`src/rtl/drm_data2_pkg.sv`:
```
// Shared types and defaults for the drm_data2 port arbiter slice.
// Latency: n/a (declarations only).
// Backpressure: n/a.
package drm_data2_pkg;

  localparam int DEF_ADDR_WIDTH = 10;
  localparam int DEF_DATA_WIDTH = 8;
  localparam int DEF_BE_WIDTH   = DEF_DATA_WIDTH / 8;

  // Client identifier: 0 or 1.
  typedef logic client_id_t;

  // One client command as seen at the arbiter boundary.
  typedef struct packed {
    logic                      we;
    logic [DEF_ADDR_WIDTH-1:0] addr;
    logic [DEF_DATA_WIDTH-1:0] wdata;
    logic [DEF_BE_WIDTH-1:0]   be;
  } cmd_t;

  // The client that gets priority after the given one was served.
  function automatic client_id_t other_client(input client_id_t id);
    return client_id_t'(~id);
  endfunction

endpackage

```
`src/rtl/drm_data2_port_arb_if.sv`:
```
// Per-client command/response bundle between one client and the arbiter.
// Latency: n/a (wiring only).
// Backpressure: req_ready on commands; responses have no backpressure.
interface drm_data2_port_arb_if
  import drm_data2_pkg::*;
#(
  parameter int ADDR_WIDTH = DEF_ADDR_WIDTH,
  parameter int DATA_WIDTH = DEF_DATA_WIDTH,
  parameter int BE_WIDTH   = DEF_BE_WIDTH
);

  logic                  req_valid;
  logic                  req_ready;
  logic                  req_we;
  logic [ADDR_WIDTH-1:0] req_addr;
  logic [DATA_WIDTH-1:0] req_wdata;
  logic [BE_WIDTH-1:0]   req_be;
  logic                  rsp_valid;
  logic [DATA_WIDTH-1:0] rsp_data;

  // Client side drives commands and receives responses.
  modport master (
    output req_valid, req_we, req_addr, req_wdata, req_be,
    input  req_ready, rsp_valid, rsp_data
  );

  // Arbiter side accepts commands and returns responses.
  modport slave (
    input  req_valid, req_we, req_addr, req_wdata, req_be,
    output req_ready, rsp_valid, rsp_data
  );

endinterface

```
`src/rtl/drm_data2_rr2.sv`:
```
// Two-way round-robin arbiter with a one-bit priority pointer.
// Latency: grant is combinational; pointer updates on the edge when advance is high.
// Backpressure: caller withholds advance to keep the pointer unchanged.
module drm_data2_rr2
  import drm_data2_pkg::*;
(
  input  logic       wr_clk,
  input  logic       tb_wr_rst,
  input  logic [1:0] req,
  input  logic       advance,
  output logic [1:0] gnt
);

  client_id_t prio_q;
  client_id_t prio_d;

  // Grant the lone requester, or the priority holder when both request.
  always_comb begin
    gnt = 2'b00;
    case (req)
      2'b01:   gnt = 2'b01;
      2'b10:   gnt = 2'b10;
      2'b11:   gnt = (prio_q == 1'b1) ? 2'b10 : 2'b01;
      default: gnt = 2'b00;
    endcase
  end

  // After a served grant the other client becomes the priority holder.
  always_comb begin
    prio_d = prio_q;
    if (advance && (gnt != 2'b00)) begin
      prio_d = other_client(client_id_t'(gnt[1]));
    end
  end

  // Pointer register; client 0 holds priority out of reset.
  always_ff @(posedge wr_clk or posedge tb_wr_rst) begin
    if (tb_wr_rst) begin
      prio_q <= 1'b0;
    end else begin
      prio_q <= prio_d;
    end
  end

endmodule

```
`src/rtl/drm_data2_port_arb.sv`:
```
// Two-client arbiter/sequencer for the drm_data2 1024x8 dual-port RAM.
// Latency: RAM ports registered 1 cycle after handshake; read data 2 cycles after handshake.
// Backpressure: combinational req_ready per client; read stalls on same-cycle write address hit.
module drm_data2_port_arb
  import drm_data2_pkg::*;
#(
  parameter int ADDR_WIDTH = DEF_ADDR_WIDTH,
  parameter int DATA_WIDTH = DEF_DATA_WIDTH,
  parameter int BE_WIDTH   = DEF_BE_WIDTH
) (
  input  logic                  wr_clk,
  input  logic                  tb_wr_rst,
  drm_data2_port_arb_if.slave   c0,
  drm_data2_port_arb_if.slave   c1,
  output logic                  ram_wr_en,
  output logic [ADDR_WIDTH-1:0] ram_wr_addr,
  output logic [DATA_WIDTH-1:0] ram_wr_data,
  output logic [BE_WIDTH-1:0]   ram_wr_byte_en,
  output logic [ADDR_WIDTH-1:0] ram_rd_addr,
  input  logic [DATA_WIDTH-1:0] ram_rd_data
);

  logic [1:0]            wr_req;
  logic [1:0]            rd_req;
  logic [1:0]            wr_gnt;
  logic [1:0]            rd_gnt_raw;
  logic [1:0]            rd_gnt;
  logic                  collision;
  logic [ADDR_WIDTH-1:0] wr_addr_sel;
  logic [DATA_WIDTH-1:0] wr_data_sel;
  logic [BE_WIDTH-1:0]   wr_be_sel;
  logic [ADDR_WIDTH-1:0] rd_addr_sel;

  logic                  ram_wr_en_q,      ram_wr_en_d;
  logic [ADDR_WIDTH-1:0] ram_wr_addr_q,    ram_wr_addr_d;
  logic [DATA_WIDTH-1:0] ram_wr_data_q,    ram_wr_data_d;
  logic [BE_WIDTH-1:0]   ram_wr_byte_en_q, ram_wr_byte_en_d;
  logic [ADDR_WIDTH-1:0] ram_rd_addr_q,    ram_rd_addr_d;
  // Read tag pipeline: stage 1 tracks the RAM sampling cycle, stage 2 the data cycle.
  logic                  tag1_vld_q, tag1_vld_d;
  client_id_t            tag1_id_q,  tag1_id_d;
  logic                  tag2_vld_q, tag2_vld_d;
  client_id_t            tag2_id_q,  tag2_id_d;

  // Split each client's single command into write and read candidates.
  always_comb begin
    wr_req = {c1.req_valid &  c1.req_we, c0.req_valid &  c0.req_we};
    rd_req = {c1.req_valid & ~c1.req_we, c0.req_valid & ~c0.req_we};
  end

  drm_data2_rr2 u_wr_arb (
    .wr_clk    (wr_clk),
    .tb_wr_rst (tb_wr_rst),
    .req       (wr_req),
    .advance   (1'b1),
    .gnt       (wr_gnt)
  );

  // A read stalled by a collision must not move its pointer.
  drm_data2_rr2 u_rd_arb (
    .wr_clk    (wr_clk),
    .tb_wr_rst (tb_wr_rst),
    .req       (rd_req),
    .advance   (~collision),
    .gnt       (rd_gnt_raw)
  );

  // Mux granted commands and drop a read that hits this cycle's write address.
  always_comb begin
    wr_addr_sel = wr_gnt[1] ? c1.req_addr  : c0.req_addr;
    wr_data_sel = wr_gnt[1] ? c1.req_wdata : c0.req_wdata;
    wr_be_sel   = wr_gnt[1] ? c1.req_be    : c0.req_be;
    rd_addr_sel = rd_gnt_raw[1] ? c1.req_addr : c0.req_addr;
    collision   = (wr_gnt != 2'b00) && (rd_gnt_raw != 2'b00) && (wr_addr_sel == rd_addr_sel);
    rd_gnt      = collision ? 2'b00 : rd_gnt_raw;
    c0.req_ready = ~tb_wr_rst & (wr_gnt[0] | rd_gnt[0]);
    c1.req_ready = ~tb_wr_rst & (wr_gnt[1] | rd_gnt[1]);
  end

  // Next-state for RAM port registers and read tag pipeline.
  always_comb begin
    ram_wr_en_d      = (wr_gnt != 2'b00);
    ram_wr_addr_d    = ram_wr_addr_q;
    ram_wr_data_d    = ram_wr_data_q;
    ram_wr_byte_en_d = ram_wr_byte_en_q;
    ram_rd_addr_d    = ram_rd_addr_q;
    if (wr_gnt != 2'b00) begin
      ram_wr_addr_d    = wr_addr_sel;
      ram_wr_data_d    = wr_data_sel;
      ram_wr_byte_en_d = wr_be_sel;
    end
    if (rd_gnt != 2'b00) begin
      ram_rd_addr_d = rd_addr_sel;
    end
    tag1_vld_d = (rd_gnt != 2'b00);
    tag1_id_d  = client_id_t'(rd_gnt[1]);
    tag2_vld_d = tag1_vld_q;
    tag2_id_d  = tag1_id_q;
  end

  // All state clears on reset, which also discards in-flight read tags.
  always_ff @(posedge wr_clk or posedge tb_wr_rst) begin
    if (tb_wr_rst) begin
      ram_wr_en_q      <= 1'b0;
      ram_wr_addr_q    <= '0;
      ram_wr_data_q    <= '0;
      ram_wr_byte_en_q <= '0;
      ram_rd_addr_q    <= '0;
      tag1_vld_q       <= 1'b0;
      tag1_id_q        <= 1'b0;
      tag2_vld_q       <= 1'b0;
      tag2_id_q        <= 1'b0;
    end else begin
      ram_wr_en_q      <= ram_wr_en_d;
      ram_wr_addr_q    <= ram_wr_addr_d;
      ram_wr_data_q    <= ram_wr_data_d;
      ram_wr_byte_en_q <= ram_wr_byte_en_d;
      ram_rd_addr_q    <= ram_rd_addr_d;
      tag1_vld_q       <= tag1_vld_d;
      tag1_id_q        <= tag1_id_d;
      tag2_vld_q       <= tag2_vld_d;
      tag2_id_q        <= tag2_id_d;
    end
  end

  // Drive RAM ports and steer the unregistered RAM output to the tagged client.
  always_comb begin
    ram_wr_en      = ram_wr_en_q;
    ram_wr_addr    = ram_wr_addr_q;
    ram_wr_data    = ram_wr_data_q;
    ram_wr_byte_en = ram_wr_byte_en_q;
    ram_rd_addr    = ram_rd_addr_q;
    c0.rsp_valid   = tag2_vld_q & (tag2_id_q == 1'b0);
    c1.rsp_valid   = tag2_vld_q & (tag2_id_q == 1'b1);
    c0.rsp_data    = c0.rsp_valid ? ram_rd_data : '0;
    c1.rsp_data    = c1.rsp_valid ? ram_rd_data : '0;
  end

endmodule

```
`src/flat_wrapper.sv`:
```
// flat-port wrapper written by rule: the top's interface ports become plain ports
module drm_data2_port_arb_flat import drm_data2_pkg::*;
#(
  parameter int ADDR_WIDTH = DEF_ADDR_WIDTH,
  parameter int DATA_WIDTH = DEF_DATA_WIDTH,
  parameter int BE_WIDTH   = DEF_BE_WIDTH
)
  (wr_clk, tb_wr_rst, ram_wr_en, ram_wr_addr, ram_wr_data, ram_wr_byte_en, ram_rd_addr, ram_rd_data, c0_req_valid, c0_req_we, c0_req_addr, c0_req_wdata, c0_req_be, c0_req_ready, c0_rsp_valid, c0_rsp_data, c1_req_valid, c1_req_we, c1_req_addr, c1_req_wdata, c1_req_be, c1_req_ready, c1_rsp_valid, c1_rsp_data);
  drm_data2_port_arb_if #(.ADDR_WIDTH(ADDR_WIDTH), .DATA_WIDTH(DATA_WIDTH), .BE_WIDTH(BE_WIDTH)) c0_i ();
  drm_data2_port_arb_if #(.ADDR_WIDTH(ADDR_WIDTH), .DATA_WIDTH(DATA_WIDTH), .BE_WIDTH(BE_WIDTH)) c1_i ();
  input  logic wr_clk;
  input  logic tb_wr_rst;
  output logic ram_wr_en;
  output logic [ADDR_WIDTH-1:0] ram_wr_addr;
  output logic [DATA_WIDTH-1:0] ram_wr_data;
  output logic [BE_WIDTH-1:0] ram_wr_byte_en;
  output logic [ADDR_WIDTH-1:0] ram_rd_addr;
  input  logic [DATA_WIDTH-1:0] ram_rd_data;
  input wire logic [$bits(c0_i.req_valid)-1:0] c0_req_valid;
  input wire logic [$bits(c0_i.req_we)-1:0] c0_req_we;
  input wire logic [$bits(c0_i.req_addr)-1:0] c0_req_addr;
  input wire logic [$bits(c0_i.req_wdata)-1:0] c0_req_wdata;
  input wire logic [$bits(c0_i.req_be)-1:0] c0_req_be;
  output wire logic [$bits(c0_i.req_ready)-1:0] c0_req_ready;
  output wire logic [$bits(c0_i.rsp_valid)-1:0] c0_rsp_valid;
  output wire logic [$bits(c0_i.rsp_data)-1:0] c0_rsp_data;
  input wire logic [$bits(c1_i.req_valid)-1:0] c1_req_valid;
  input wire logic [$bits(c1_i.req_we)-1:0] c1_req_we;
  input wire logic [$bits(c1_i.req_addr)-1:0] c1_req_addr;
  input wire logic [$bits(c1_i.req_wdata)-1:0] c1_req_wdata;
  input wire logic [$bits(c1_i.req_be)-1:0] c1_req_be;
  output wire logic [$bits(c1_i.req_ready)-1:0] c1_req_ready;
  output wire logic [$bits(c1_i.rsp_valid)-1:0] c1_rsp_valid;
  output wire logic [$bits(c1_i.rsp_data)-1:0] c1_rsp_data;
  assign c0_i.req_valid = c0_req_valid;
  assign c0_i.req_we = c0_req_we;
  assign c0_i.req_addr = c0_req_addr;
  assign c0_i.req_wdata = c0_req_wdata;
  assign c0_i.req_be = c0_req_be;
  assign c0_req_ready = c0_i.req_ready;
  assign c0_rsp_valid = c0_i.rsp_valid;
  assign c0_rsp_data = c0_i.rsp_data;
  assign c1_i.req_valid = c1_req_valid;
  assign c1_i.req_we = c1_req_we;
  assign c1_i.req_addr = c1_req_addr;
  assign c1_i.req_wdata = c1_req_wdata;
  assign c1_i.req_be = c1_req_be;
  assign c1_req_ready = c1_i.req_ready;
  assign c1_rsp_valid = c1_i.rsp_valid;
  assign c1_rsp_data = c1_i.rsp_data;
  drm_data2_port_arb #(.ADDR_WIDTH(ADDR_WIDTH), .DATA_WIDTH(DATA_WIDTH), .BE_WIDTH(BE_WIDTH)) u_core (.wr_clk(wr_clk), .tb_wr_rst(tb_wr_rst), .c0(c0_i), .c1(c1_i), .ram_wr_en(ram_wr_en), .ram_wr_addr(ram_wr_addr), .ram_wr_data(ram_wr_data), .ram_wr_byte_en(ram_wr_byte_en), .ram_rd_addr(ram_rd_addr), .ram_rd_data(ram_rd_data));
endmodule
```
`config.mk`:
```
export PLATFORM = asap7
export DESIGN_NAME = drm_data2_port_arb_flat
export DESIGN_NICKNAME = d
export VERILOG_FILES = /design/src/rtl/drm_data2_pkg.sv /design/src/rtl/drm_data2_port_arb_if.sv /design/src/rtl/drm_data2_rr2.sv /design/src/rtl/drm_data2_port_arb.sv /design/src/flat_wrapper.sv
export SDC_FILE = /design/constraint.sdc
export NUM_CORES = 1
export LEC_CHECK = 0
export BUFFER_PORTS_ARGS = -buffer_cell BUFx2_ASAP7_75t_R
export CAP_MARGIN = 5
export CORE_ASPECT_RATIO = 0.8
export CORE_MARGIN = 0.5
export CORE_UTILIZATION = 40
export CORNER = TC
export CTS_CLUSTER_SIZE = 24
export DETAILED_ROUTE_END_ITERATION = 10
export PLACE_DENSITY = 0.67
export SKIP_CTS_REPAIR_TIMING = 1
export SYNTH_ARGS = -nofsm -noshare
export SYNTH_HDL_FRONTEND = slang
export SYNTH_SLANG_ARGS = --single-unit
export TNS_END_PERCENT = 30
```
`constraint.sdc`:
```
# times in ps, capacitances in fF
create_clock -name wr_clk -period 1250 [get_ports wr_clk]
set_clock_uncertainty 5 [all_clocks]
set_input_delay 250 -clock wr_clk [delete_from_list [all_inputs] [get_ports wr_clk]]
set_output_delay 250 -clock wr_clk [all_outputs]
set_load 3 [all_outputs]
```
`asap7_excerpts/config.mk`:
```
# From asap7/config.mk (excerpt)
# A value set with ?= is a default, which the design's own settings replace.
export DONT_USE_CELLS          = *x1p*_ASAP7* *xp*_ASAP7*
export DONT_USE_CELLS          += SDF* ICG*
export IO_PLACER_H             ?= M4
export IO_PLACER_V             ?= M5
export PLACE_DENSITY ?= 0.60
export MIN_ROUTING_LAYER       ?= M2
export MIN_CLK_ROUTING_LAYER   ?= M4
export MAX_ROUTING_LAYER       ?= M7
```
`asap7_excerpts/tech.lef`:
```
# From asap7/lef/asap7_tech_1x_201209.lef (excerpt)
LAYER M2
  TYPE ROUTING ;
  DIRECTION HORIZONTAL ;
  WIDTH 0.018 ;
  PITCH 0.045 0.036 ;
END M2
LAYER M3
  TYPE ROUTING ;
  DIRECTION VERTICAL ;
  PITCH 0.036 ;
  WIDTH 0.018 ;
END M3
LAYER M4
  TYPE ROUTING ;
  DIRECTION HORIZONTAL ;
  PITCH 0.048 ;
  WIDTH 0.024 ;
END M4
LAYER M5
  TYPE ROUTING ;
  DIRECTION VERTICAL ;
  PITCH 0.048 ;
  WIDTH 0.024 ;
END M5
LAYER M6
  TYPE ROUTING ;
  DIRECTION HORIZONTAL ;
  PITCH 0.064 ;
  WIDTH 0.032 ;
END M6
LAYER M7
  TYPE ROUTING ;
  DIRECTION VERTICAL ;
  PITCH 0.064 ;
  WIDTH 0.032 ;
  TYPE ROUTING ;
  DIRECTION VERTICAL ;
END M7
# From asap7/lef/asap7sc7p5t_28_R_1x_220121a.lef (excerpt)
SITE asap7sc7p5t
  CLASS CORE ;
  SIZE 0.054 BY 0.270 ;
END asap7sc7p5t
```
`asap7_excerpts/setRC.tcl`:
```
# From asap7/setRC.tcl (excerpt)
# Resistance in kohm and capacitance in fF, per um of wire. Final timing uses extracted values instead.
set_layer_rc -layer M2 -resistance 4.62311E-02 -capacitance 1.84542E-01
set_layer_rc -layer M3 -resistance 3.63251E-02 -capacitance 1.53955E-01
set_layer_rc -layer M4 -resistance 2.03083E-02 -capacitance 1.89434E-01
set_layer_rc -layer M5 -resistance 1.93005E-02 -capacitance 1.71593E-01
set_layer_rc -layer M6 -resistance 1.18619E-02 -capacitance 1.76146E-01
set_layer_rc -layer M7 -resistance 1.25311E-02 -capacitance 1.47030E-01
set_wire_rc -signal -resistance 3.23151E-02 -capacitance 1.73323E-01
set_wire_rc -clock -resistance 5.13971E-02 -capacitance 1.44549E-01
```
`asap7_excerpts/cells.lib`:
```
/* Excerpt of the cell library that the flow read, with its values unchanged. Cells: for some kinds
   of gate, the type with the most total area after synthesis of the first run. It also covers part
   of the worst setup path after layout of the first run. Delay tables are given for some arcs of
   that path. Where several tables fit an arc's edges, the slowest sets its delay; tables that set
   no delay on this path are left out. All files have the units and conditions of the first. Other
   cells, attributes and tables are omitted. */
/* asap7/lib/NLDM/asap7sc7p5t_AO_RVT_TT_nldm_211120.lib.gz */
library (asap7sc7p5t_AO_RVT_TT_nldm_211120) {
  delay_model : table_lookup;
  capacitive_load_unit (1,ff);
  leakage_power_unit : "1pW";
  time_unit : "1ps";
  voltage_unit : "1V";
  input_threshold_pct_fall : 50;
  input_threshold_pct_rise : 50;
  nom_temperature : 25;
  nom_voltage : 0.7;
  output_threshold_pct_fall : 50;
  output_threshold_pct_rise : 50;
  slew_lower_threshold_pct_fall : 10;
  slew_lower_threshold_pct_rise : 10;
  slew_upper_threshold_pct_fall : 90;
  slew_upper_threshold_pct_rise : 90;
  operating_conditions (PVT_0P7V_25C) {
    process : 1;
    temperature : 25;
    voltage : 0.7;
  }
  lu_table_template (delay_template_7x7_x1) {
    variable_1 : input_net_transition;
    variable_2 : total_output_net_capacitance;
  }
  cell (AO211x2_ASAP7_75t_R) {
    area : 0.23328;
    leakage_power () {
      value : 187.765;
    }
    pin (Y) {
      direction : output;
      function : "(A1 * A2) + (B) + (C)";
    }
    pin (A1) {
      direction : input;
      capacitance : 0.904652;
      rise_capacitance : 0.889725;
      fall_capacitance : 0.904652;
    }
    pin (A2) {
      direction : input;
      capacitance : 0.85239;
      rise_capacitance : 0.844793;
      fall_capacitance : 0.85239;
    }
    pin (B) {
      direction : input;
      capacitance : 0.820134;
      rise_capacitance : 0.806436;
      fall_capacitance : 0.820134;
    }
    pin (C) {
      direction : input;
      capacitance : 0.859869;
      rise_capacitance : 0.859869;
      fall_capacitance : 0.858046;
    }
  }
  cell (AO22x2_ASAP7_75t_R) {
    area : 0.1458;
    pin (Y) {
      direction : output;
      function : "(A1 * A2) + (B1 * B2)";
      timing () {
        related_pin : "A2";
        timing_sense : positive_unate;
        timing_type : combinational;
        when : "(A1 * !B1 * B2)";
        cell_fall (delay_template_7x7_x1) {
          index_1 ("5, 10, 20, 40, 80, 160, 320");
          index_2 ("1.44, 2.88, 5.76, 11.52, 23.04, 46.08, 92.16");
          values ( \
            "25.943, 29.4451, 35.2317, 45.3523, 64.4331, 101.992, 176.892", \
            "27.2748, 30.7822, 36.5684, 46.6919, 65.7679, 103.333, 178.233", \
            "29.8094, 33.3135, 39.0986, 49.2221, 68.3119, 105.872, 180.775", \
            "34.6502, 38.1389, 43.9374, 54.0819, 73.163, 110.719, 185.619", \
            "42.0135, 45.7308, 51.7331, 62.0947, 81.2507, 118.833, 193.718", \
            "52.4696, 56.4882, 62.8278, 73.4238, 92.7652, 130.578, 205.333", \
            "67.4902, 72.0252, 78.8625, 89.8526, 109.439, 147.077, 222.075" \
          );
        }
      }
    }
    pin (A1) {
      direction : input;
      capacitance : 0.510194;
      rise_capacitance : 0.510194;
      fall_capacitance : 0.509148;
    }
    pin (A2) {
      direction : input;
      capacitance : 0.558678;
      rise_capacitance : 0.552116;
      fall_capacitance : 0.558678;
    }
    pin (B1) {
      direction : input;
      capacitance : 0.546109;
      rise_capacitance : 0.546109;
      fall_capacitance : 0.537744;
    }
    pin (B2) {
      direction : input;
      capacitance : 0.584891;
      rise_capacitance : 0.584861;
      fall_capacitance : 0.584891;
    }
  }
}
/* asap7/lib/NLDM/asap7sc7p5t_OA_RVT_TT_nldm_211120.lib.gz */
library (asap7sc7p5t_OA_RVT_TT_nldm_211120) {
  lu_table_template (delay_template_7x7_x1) {
    variable_1 : input_net_transition;
    variable_2 : total_output_net_capacitance;
  }
  cell (OAI21x1_ASAP7_75t_R) {
    area : 0.11664;
    pin (Y) {
      direction : output;
      function : "(!A1 * !A2) + (!B)";
      timing () {
        related_pin : "A2";
        timing_sense : negative_unate;
        timing_type : combinational;
        cell_fall (delay_template_7x7_x1) {
          index_1 ("5, 10, 20, 40, 80, 160, 320");
          index_2 ("0.72, 1.44, 2.88, 5.76, 11.52, 23.04, 46.08");
          values ( \
            "7.93771, 10.0274, 14.1564, 22.3488, 38.6922, 71.3622, 136.674", \
            "9.15038, 11.2579, 15.4091, 23.6117, 39.9646, 72.624, 137.934", \
            "11.1191, 13.4981, 17.8524, 26.0543, 42.4635, 75.1129, 140.378", \
            "14.0621, 16.9359, 21.9755, 30.9006, 47.2554, 79.7916, 145.194", \
            "17.9028, 21.7487, 28.0838, 38.6772, 56.7831, 89.4328, 155.082", \
            "22.6691, 27.8013, 36.4449, 50.1675, 72.1214, 108.749, 174.267", \
            "28.2211, 35.3071, 47.0391, 65.5644, 94.2023, 138.655, 212.516" \
          );
        }
      }
    }
    pin (A1) {
      direction : input;
      capacitance : 1.1124;
      rise_capacitance : 1.1124;
      fall_capacitance : 1.09705;
    }
    pin (A2) {
      direction : input;
      capacitance : 0.952497;
      rise_capacitance : 0.952497;
      fall_capacitance : 0.952422;
    }
    pin (B) {
      direction : input;
      capacitance : 1.25069;
      rise_capacitance : 1.24855;
      fall_capacitance : 1.25069;
    }
  }
}
/* asap7/lib/NLDM/asap7sc7p5t_SEQ_RVT_TT_nldm_220123.lib */
library (asap7sc7p5t_SEQ_RVT_TT_nldm_220123) {
  cell (DFFASRHQNx1_ASAP7_75t_R) {
    area : 0.37908;
    leakage_power () {
      value : 288.555;
    }
    pin (QN) {
      direction : output;
      function : "IQN";
    }
    pin (CLK) {
      direction : input;
      capacitance : 0.462899;
      rise_capacitance : 0.462899;
      fall_capacitance : 0.461096;
    }
    pin (D) {
      direction : input;
      capacitance : 0.561679;
      rise_capacitance : 0.561679;
      fall_capacitance : 0.558755;
    }
    pin (RESETN) {
      direction : input;
      capacitance : 0.73979;
      rise_capacitance : 0.73979;
      fall_capacitance : 0.737324;
    }
    pin (SETN) {
      direction : input;
      capacitance : 1.07945;
      rise_capacitance : 1.07724;
      fall_capacitance : 1.07945;
    }
    ff (IQN,IQNN) {
      clear : "!SETN";
      clocked_on : "CLK";
      next_state : "!D";
      preset : "!RESETN";
    }
  }
}
/* asap7/lib/NLDM/asap7sc7p5t_SIMPLE_RVT_TT_nldm_211120.lib.gz */
library (asap7sc7p5t_SIMPLE_RVT_TT_nldm_211120) {
  lu_table_template (delay_template_7x7_x1) {
    variable_1 : input_net_transition;
    variable_2 : total_output_net_capacitance;
  }
  cell (AND2x2_ASAP7_75t_R) {
    area : 0.08748;
    leakage_power () {
      value : 149.786;
    }
    pin (Y) {
      direction : output;
      function : "(A * B)";
    }
    pin (A) {
      direction : input;
      capacitance : 0.483326;
      rise_capacitance : 0.483326;
      fall_capacitance : 0.470103;
    }
    pin (B) {
      direction : input;
      capacitance : 0.526322;
      rise_capacitance : 0.526025;
      fall_capacitance : 0.526322;
    }
  }
  cell (OR5x1_ASAP7_75t_R) {
    area : 0.11664;
    pin (Y) {
      direction : output;
      function : "(A) + (B) + (C) + (D) + (E)";
      timing () {
        related_pin : "D";
        timing_sense : positive_unate;
        timing_type : combinational;
        cell_fall (delay_template_7x7_x1) {
          index_1 ("5, 10, 20, 40, 80, 160, 320");
          index_2 ("0.72, 1.44, 2.88, 5.76, 11.52, 23.04, 46.08");
          values ( \
            "44.6908, 49.2115, 56.4954, 68.3549, 88.8618, 127.063, 201.907", \
            "45.8259, 50.3696, 57.6235, 69.4994, 90.048, 128.197, 203.048", \
            "47.8468, 52.3726, 59.6515, 71.5095, 92.0576, 130.219, 205.047", \
            "51.3961, 55.9351, 63.1926, 75.0521, 95.6129, 133.757, 208.621", \
            "56.8545, 61.5112, 68.937, 80.9289, 101.544, 139.736, 214.59", \
            "64.6444, 69.4907, 77.1637, 89.4684, 110.467, 149.096, 224.027", \
            "76.0607, 81.3462, 89.5397, 102.439, 123.923, 162.694, 238.036" \
          );
        }
      }
    }
    pin (A) {
      direction : input;
      capacitance : 0.516661;
      rise_capacitance : 0.516661;
      fall_capacitance : 0.515297;
    }
    pin (B) {
      direction : input;
      capacitance : 0.469667;
      rise_capacitance : 0.458156;
      fall_capacitance : 0.469667;
    }
    pin (C) {
      direction : input;
      capacitance : 0.468006;
      rise_capacitance : 0.456165;
      fall_capacitance : 0.468006;
    }
    pin (D) {
      direction : input;
      capacitance : 0.468636;
      rise_capacitance : 0.457041;
      fall_capacitance : 0.468636;
    }
    pin (E) {
      direction : input;
      capacitance : 0.505944;
      rise_capacitance : 0.493509;
      fall_capacitance : 0.505944;
    }
  }
}
```
---- The excerpt's cells in the synthesized netlist of the first run ----
cells by type
  cell type         count  total area (µm²)
  DFFASRHQNx1       36     13.647
  AO211x2           11     2.566
  AND2x2            27     2.362
  OR5x1             12     1.400
  OAI21x1           5      0.583
  AO22x2            1      0.146
  other types (29)  205    18.794
  total             297    39.497

---- Slew, load and delay along the final worst setup path of the first run ----
Loads are pin plus wire capacitance. Wire resistance can move a delay away from a plain table lookup.
launch
  path kind ............................... in2out
  input arrival ........................... 250.0 ps
arc by arc
  cell type  pins     edges         input wire delay (ps)  input slew (ps)  fanout  load (fF)  cell delay (ps)
  BUFx2      A to Y   fall to fall  0.0                    0.1              6       4.13       22.0
  INVx1      A to Y   fall to rise  0.1                    19.1             3       2.36       18.6
  AND3x1     C to Y   rise to rise  0.2                    25.3             15      11.72      71.1
  OAI21x1    A2 to Y  rise to fall  2.4                    113.0            17      16.29      76.3
  AO22x2     A2 to Y  fall to fall  2.6                    120.1            12      7.03       59.2
  OR5x1      D to Y   fall to fall  1.1                    33.5             3       1.93       57.2
  AO32x1     A2 to Y  fall to fall  0.1                    25.9             1       0.92       34.2
  BUFx2      A to Y   fall to fall  0.1                    14.8             1       3.09       25.2
at the end point
  arrival time ............................ 620.5 ps
  required time ........................... 995.0 ps
  setup slack ............................. 374.5 ps

==> results_dict.tcl, run 1 <==
set metrics [dict create \
    dpl_cell_area_um2 48.43 \
    cap_violations 0 \
    die-area_um2 119.7 \
    finalWorstSetupSlack_ps 374.5 \
    power.leakage_nw 34.14 \
    clk_latency_ps 56 \
    syn_area_um2 39.50 \
    synth_compound_area_frac 0.3034 \
    hold_viol 0 \
    antennaDiodeCount 0 \
    track_usage 0.09283 \
    synthArstFlopShare 1.000 \
    synthAdderAreaFrac 0 \
    hold_slack_ps 41.32 \
    synth_largest_area_cell "DFFASRHQNx1" \
    synth_cells 297 \
    setup.worst_path.start_class "input port" \
    tritoncts "done" \
    fin_crit_sh 0.7004 \
    nets 471 \
    wire_per_inst_um 1.857 \
    grt_pass1_wl_mm 1.460 \
    cts_inserted_buffers 5 \
    dp_hpwl_um 692.7 \
    pre_cts_ws_ps 379.1 \
    internal_power_mw 0.06436 \
    crit_fanout 17 \
    dr_wl_m3_um 407 \
    drt-initial-drc-count 67 \
    ys.flop_type "DFFASRHQNx1" \
    clockBufferDepth 2 \
    period_minus_slack_ps 875.5 \
    ir_worst_vdd_uv 644.1 \
    place_congestion 0.5524 \
    fillers 558 \
    cts_root_buffer "BUFx4" \
    dr_wl_m4_um 107 \
    wl_um 899 \
    row_count 32 \
    seq_area_frac_synth 0.3455 \
    layout-drive-gt1-share 0.4976 \
    ys_seq_elements 36 \
    finalNonFillerCells 484 \
    dp_cells 476 \
    path_clk_slew_ps 23 \
    synth-simple-area-share 0.2274 \
    initial_core_util 0.4150 \
    p_sw_frac 0.3718 \
    rsz0062_at_grt "no" \
    slew_headroom 0.4889 \
    grt_pass1_vias 3105 \
    io_buffers 101 \
    ios 102 \
    ys_top_cells_by_count "INVx1, DFFASRHQNx1, AND2x2" \
    vias_per_cell 6.979 \
    tns_ps 0 \
    cp.arrival_ps 621 \
    setup_viol 0 \
    outcome "finished, final reports clean" \
    dr.pass1.iters 4 \
    synth.most_common_cell "INVx1" \
    synthXorXnorAreaFrac 0.02436 \
    finalMaxSlewViolations 0 \
    synth_area_leaders "DFFASRHQNx1, AO211x2, AND2x2" \
    p_total_mw 0.1025 \
    crit_required_ps 995 \
    coreArea_um2 95.18 \
    power_frac_clock 0.223 \
    hold_path_class "flop to flop" \
    ant_nets 0 \
    syn_avg_cell_area_um2 0.1330 \
    overflow 0 \
    rrSetupSlack_ps 821 \
    design_area_um2 49.28 \
    die_height_um 9.887 \
    h-tree-depth 2 \
    p_comb_frac 0.419 \
    worst_slew_pin_slew_ps 163.6 \
    yosysUniqueCellTypes 35 \
    yosys_warnings 1 \
    synth_comb_area_leader "compound AO/OA/AOI/OAI gates" \
    m2Wirelength_um 341 \
    cts_sinks 36 \
    yosysTopAreaCellShare 0.3455 \
    syn_to_final_growth_pct 24.77 \
    pwr-share-seq 0.358 \
    via_count 3378 \
    crit_type "input port to output pin" \
    pwr_density_cell_nw_per_um2 2080 \
    chipWidth_um 12.11 \
    fmax_mhz 1142 \
    grt_max_degree 40 \
    drc 0 \
    cp-end-kind "output pin" \
    switchingPower_mw 0.03811 \
    final_core_util 0.5178 \
]
[worst max-delay path, cell delays in order]
cell and delay, ps:
BUFx2 22, INVx1 19, AND3x1 71, OAI21x1 76
AO22x2 59, OR5x1 57, AO32x1 34, BUFx2 25
[cell families after synthesis]
family | Yosys count
AND/OR/NAND/NOR | 96
other | 1
flip-flops | 36
AO/OA/AOI/OAI | 91
buffers and inverters | 67
XOR/XNOR | 6
[power by group through the flow]
stage	Clock (mW)	Combinational [mW]	Sequential (mW)
floorplan	0	0.0327	0.0371
global placement	0	0.0427	0.0374
detailed placement	0	0.0430	0.0375
CTS	0.0230	0.0431	0.0367
global route	0.0239	0.0452	0.0370
finish	0.0229	0.0430	0.0367
[area by class of cell]
cell class,instances,area (um2),share of cell area
Clock buffer,7,0.7582,0.01538
Timing Repair Buffer,102,7.450,0.1512
Multi-Input combinational cell,193,21.93,0.4450
Tap cell,64,1.866,0.03787
Clock inverter,1,0.08748,0.001775
Sequential cell,36,13.65,0.2769
Inverter,45,1.968,0.03994
Tie cell,36,1.575,0.03195
[final timing paths]
check | from | to | cells past startpoint
min in group asynchronous | tb_wr_rst | u_core.ram_rd_addr[1] | 3
worst min register to register | u_core.tag1_id_q | u_core.tag2_id_q | 1
worst min-delay path | u_core.tag1_id_q | u_core.tag2_id_q | 1
worst max register to register | u_core.u_wr_arb.prio_q | u_core.ram_rd_addr[9] | 6
worst max-delay path | c0_req_we | c0_req_ready | 8
max in group asynchronous | tb_wr_rst | u_core.u_wr_arb.prio_q | 3
[per-layer routing]
layer / part of all wire / GRT usage / up-vias
M7: 0 / 0 / -
M5: 0.048 / 0.03000 / 0
M6: 0 / 0 / 0
M4: 0.12 / 0.03037 / 67
M2: 0.38 / 0.2239 / 1790
M1: - / - / 1260
M3: 0.45 / 0.1719 / 261
[sequential cells by signal, indices dropped and copies added (netlist names)]
register,cells
u_core.u_rd_arb.prio_q,1
u_core.tag1_vld_q,1
u_core.ram_wr_addr,10
u_core.ram_wr_en,1
u_core.ram_rd_addr,10
u_core.ram_wr_data,8
u_core.u_wr_arb.prio_q,1
u_core.tag1_id_q,1
u_core.ram_wr_byte_en,1
u_core.tag2_id_q,1
u_core.tag2_vld_q,1
[layout by cell type, fill, tap and decap left out, types with 6 or more instances in the layout]
master,instances
AND2x2,27
AND3x1,10
AO211x2,11
AO21x1,21
AO222x2,9
BUFx2,102
DFFASRHQNx1,36
INVx1,45
NAND2x1,14
NOR2x1,6
OA211x2,14
OA21x2,14
OR2x2,11
OR3x1,11
OR5x1,12
TIEHIx1,36
No activity file was read; power rests on OpenSTA's default activity.
==> inputs of run 2 (changes only) <==
- PLACE_DENSITY: 0.67 -> 0.7
- clock period: 1250 -> 762 ps (I/O delays scaled with it)
==> run 2 against run 1 <==
Clock power rose by 93%. Non-clock buffer count rose by 1. Worst setup slack got worse by 290 ps. Critical endpoint unchanged. Combinational power rose by 64%. Cell count rose by 0.21%. Die area did not move. Highest routed layer unchanged. Largest power group unchanged. Sequential share of layout area fell by 0.15 points. Global-route usage rose by 0.28 points.
==> results_dict.tcl, run 2 (synthesized netlist as in run 1, its figures left out) <==
set metrics [dict create \
    setup.worst_path.start_class "input port" \
    layout-drive-gt1-share 0.4988 \
    most-common-layout-cells "BUFx2, INVx1, DFFASRHQNx1, TIEHIx1, AND2x2" \
    cts_inserted_buffers 5 \
    dp_hpwl_um 732.1 \
    pwr_density_cell_nw_per_um2 3536 \
    cts_root_buffer "BUFx4" \
    finalNonFillerCells 485 \
    final_core_util 0.5205 \
    slowest_delay_ps 76 \
    chipWidth_um 12.11 \
    cp.arrival_ps 525 \
    fin_crit_sh 0.8952 \
    power.leakage_nw 34.61 \
    r2r_cells 5 \
    hold_path_class "flop to flop" \
    period_minus_slack_ps 682.1 \
    setup_viol 0 \
    die_height_um 9.887 \
    crit_family "compound AO/OA/AOI/OAI gates" \
    hold_viol 0 \
    grt_pass1_wl_mm 1.486 \
    rsz0062_at_grt "no" \
    path_cells "BUFx2 -> INVx1 -> AND3x1 -> OAI21x1 -> AO22x2 -> OR5x1 -> AO32x1 -> BUFx2" \
    nets 472 \
    drt-initial-drc-count 75 \
    io_buffers 101 \
    cts_sinks 36 \
    m2Wirelength_um 365 \
    seqCellArea_um2 13.65 \
    crit_required_ps 605 \
    clockBufferDepth 2 \
    multi_input_area_um2 21.93 \
    initial_core_util 0.4150 \
    slew_headroom 0.4614 \
    finalMaxSlewViolations 0 \
    crit_fanout 17 \
    wire_per_inst_um 1.911 \
    coreArea_um2 95.18 \
    drc 0 \
    clk_latency_ps 57 \
    dr_wl_m3_um 427 \
    path_clk_slew_ps 23 \
    fmax_mhz 1466 \
    ir_worst_vdd_uv 1052 \
    outcome "finished, final reports clean" \
    cp.depth 8 \
    pre_cts_ws_ps 83.59 \
    worst_slew_pin_slew_ps 172.4 \
    fillers 538 \
    finalWorstSetupSlack_ps 79.87 \
    cp-end-kind "output pin" \
    min_delay_path_depth 1 \
    row_count 32 \
    critPathBufInv 3 \
    overflow 0 \
    cap_violations 0 \
    critical_path.slowest_cell "OAI21x1" \
    h-tree-depth 2 \
    dr_wl_m4_um 84 \
    layout_commonest_cell "BUFx2" \
    tritoncts "done" \
    crit_top_cell "BUFx2" \
    track_usage 0.09559 \
    syn_to_final_growth_pct 25.43 \
    ant_nets 0 \
    dr.pass1.iters 3 \
    tns_ps 0 \
    place_congestion 0.5400 \
    crit_type "input port to output pin" \
    wl_um 927 \
    die-area_um2 119.7 \
    vias_per_cell 6.918 \
    ios 102 \
    dp_cells 477 \
    grt_pass1_vias 3172 \
    via_count 3355 \
    grt_max_degree 24 \
    antennaDiodeCount 0 \
]
run 2: layer usage:
| layer | global-route usage | up-vias | share of wire |
|---|---|---|---|
| M7 | 0 | - | 0 |
| M1 | - | 1262 | - |
| M6 | 0 | 0 | 0 |
| M3 | 0.1825 | 233 | 0.46 |
| M5 | 0.03174 | 0 | 0.054 |
| M2 | 0.2309 | 1795 | 0.39 |
| M4 | 0.02278 | 65 | 0.091 |
run 2: final timing paths:
check | from | endpoint | slack (ps)
min in group asynchronous | tb_wr_rst | u_core.ram_wr_addr[8] | 133
setup reg to reg | u_core.u_rd_arb.prio_q | u_core.ram_rd_addr[5] | 365
hold reg to reg | u_core.tag1_id_q | u_core.tag2_id_q | 40
setup / recovery | c0_req_we | c0_req_ready | 80
max in group asynchronous | tb_wr_rst | u_core.ram_rd_addr[7] | 513
hold / removal | u_core.tag1_id_q | u_core.tag2_id_q | 40
run 2: area by class of cell:
| class | count | share of cell area |
|---|---|---|
| well taps | 64 | 0.03767 |
| flip-flops and latches | 36 | 0.2755 |
| repair buffers | 103 | 0.1521 |
| multi-input cells | 193 | 0.4426 |
| inverters | 45 | 0.03973 |
| tie cells | 36 | 0.03178 |
| clock buffers | 7 | 0.01854 |
| clock inverters | 1 | 0.002060 |
run 2: power breakdown:
group	total, mW	switching (mW)	internal [mW]
Combinational	0.0707	0.0391	0.0316
Sequential	0.0603	0.00434	0.0559
Clock	0.0442	0.0206	0.0237
Total	0.175	0.0640	0.111
run 2: through the flow:
step / instance area (um2) / hold slack (ps) / power [mW]
after global routing: 49.54 / 42.14 / 0.1809
after detailed placement: 48.52 / 42.60 / 0.1323
after CTS: 49.54 / 40.72 / 0.1760
after global placement: 48.52 / 41.75 / 0.1316
after floorplan: 41.03 / 41.63 / 0.1144
final: 49.54 / 40.45 / 0.1752
==> inputs of run 3 (changes only) <==
- CORE_UTILIZATION: 40 -> 47
- MAX_ROUTING_LAYER: unset -> M5
- PLACE_DENSITY: 0.7 -> 0.79
- SKIP_LAST_GASP: unset -> 1
==> run 3 against run 2 <==
Critical path depth is the same. Routed wire length shrank 2.6%. Core utilization grew 7.6 points. Via count shrank 2.8%. Critical endpoint unchanged. Total power shrank 6.4%. Final area shrank 0.53%. Critical path type unchanged. Sequential cell count is the same. Clock power shrank 26%. Worst setup slack gained 10 ps. Hold slack lost 0.60 ps.
==> results_dict.tcl, run 3 (synthesized netlist as in run 1, its figures left out) <==
set metrics [dict create \
    outcome "finished, final reports clean" \
    clockBufferDepth 2 \
    track_usage 0.1383 \
    layout_commonest_cell "BUFx2" \
    min_delay_path_depth 1 \
    ios 102 \
    worst_slew_pin_slew_ps 159.3 \
    cts_root_buffer "BUFx2" \
    place_congestion 0.5997 \
    drt-initial-drc-count 112 \
    ir_worst_vdd_uv 888.1 \
    tritoncts "done" \
    rsz0062_at_grt "no" \
    h-tree-depth 2 \
    cts_sinks 36 \
    dr.pass1.iters 3 \
    wl_um 903 \
    slew_headroom 0.5022 \
    row_count 30 \
    fin_crit_sh 0.8816 \
    tns_ps 0 \
    final_core_util 0.5961 \
    io_buffers 101 \
    wire_per_inst_um 1.870 \
    crit_fanout 17 \
    vias_per_cell 6.754 \
    clk_latency_ps 54 \
    hold_slack_ps 39.85 \
    period_minus_slack_ps 671.8 \
    crit_required_ps 605 \
    antennaDiodeCount 0 \
    most-common-layout-cells "BUFx2, INVx1, DFFASRHQNx1, TIEHIx1, AND2x2" \
    hold_viol 0 \
    path_clk_slew_ps 35 \
    setup.worst_path.start_class "input port" \
    grt_pass1_wl_mm 1.427 \
    nets 474 \
    power.leakage_nw 34.35 \
    coreArea_um2 82.67 \
    chipWidth_um 11.25 \
    setup_viol 0 \
    ant_nets 0 \
    pwr_density_cell_nw_per_um2 3329 \
    cp-end-kind "output pin" \
    initial_core_util 0.4778 \
    dp_hpwl_um 701.9 \
    die_height_um 9.199 \
    r2r_cells 6 \
    grt_pass1_vias 3126 \
    syn_to_final_growth_pct 24.77 \
    drc 0 \
    overflow 0 \
    finalMaxSlewViolations 0 \
    fmax_mhz 1489 \
    cp.arrival_ps 514 \
    via_count 3262 \
    cap_violations 0 \
    crit_type "input port to output pin" \
    finalWorstSetupSlack_ps 90.21 \
    die-area_um2 103.5 \
    grt_max_degree 25 \
    p_total_mw 0.1640 \
    cts_inserted_buffers 5 \
    pre_cts_ws_ps 95.21 \
    hold_path_class "flop to flop" \
    layout-drive-gt1-share 0.5012 \
]
[run 3: cell types whose count changed in the layout (fill, tap and decap cells not counted), moves of 2 or more]
cell	before	now
BUFx4	5	0
BUFx10	2	0
BUFx3	2	4
BUFx2	101	107
[run 3: final timing paths]
| check | start | slack (ps) | endpoint |
|---|---|---|---|
| worst max-delay path | c1_req_we | 90 | c0_req_ready |
| worst min-delay path | u_core.tag1_id_q | 40 | u_core.tag2_id_q |
| worst max register to register | u_core.u_wr_arb.prio_q | 373 | u_core.ram_rd_addr[0] |
| worst min register to register | u_core.tag1_id_q | 40 | u_core.tag2_id_q |
| max in group asynchronous | tb_wr_rst | 526 | u_core.u_rd_arb.prio_q |
| min in group asynchronous | tb_wr_rst | 123 | u_core.ram_wr_data[5] |
[run 3: where the power goes]
group / switching [mW] / total [mW] / internal [mW]
Sequential: 0.00435 / 0.0600 / 0.0557
Combinational: 0.0393 / 0.0711 / 0.0318
Clock: 0.0199 / 0.0329 / 0.0130
[run 3: critical path, cell delays in order]
cell     delay, ps
BUFx2           21
INVx1           23
NAND2x1         61
OAI21x1         76
AO22x2          60
OR5x1           57
AO32x1          35
BUFx2           26
[run 3: final cells by class]
cell class | instances | area (um2)
Clock buffer | 7 | 0.6124
Clock inverter | 1 | 0.08748
Fill cell | 457 | 33.39
Inverter | 45 | 1.968
Multi-Input combinational cell | 193 | 21.93
Sequential cell | 36 | 13.65
Tap cell | 60 | 1.750
Tie cell | 36 | 1.575
Timing Repair Buffer | 105 | 7.713
[run 3: metal layers]
| metal | wire length [um] | track usage |
|---|---|---|
| M7 | 0 | - |
| M6 | 0 | - |
| M5 | 48 | 0.03931 |
| M4 | 99 | 0.03127 |
| M3 | 429 | 0.2073 |
| M2 | 325 | 0.2455 |
[run 3: through the flow]
stage          area [um2]  cells
6_report            49.28    483
5_1_grt             49.28    483
4_1_cts             49.28    483
3_5_place_dp        48.58    475
3_3_place_gp        48.58    475
2_1_floorplan       41.03    332
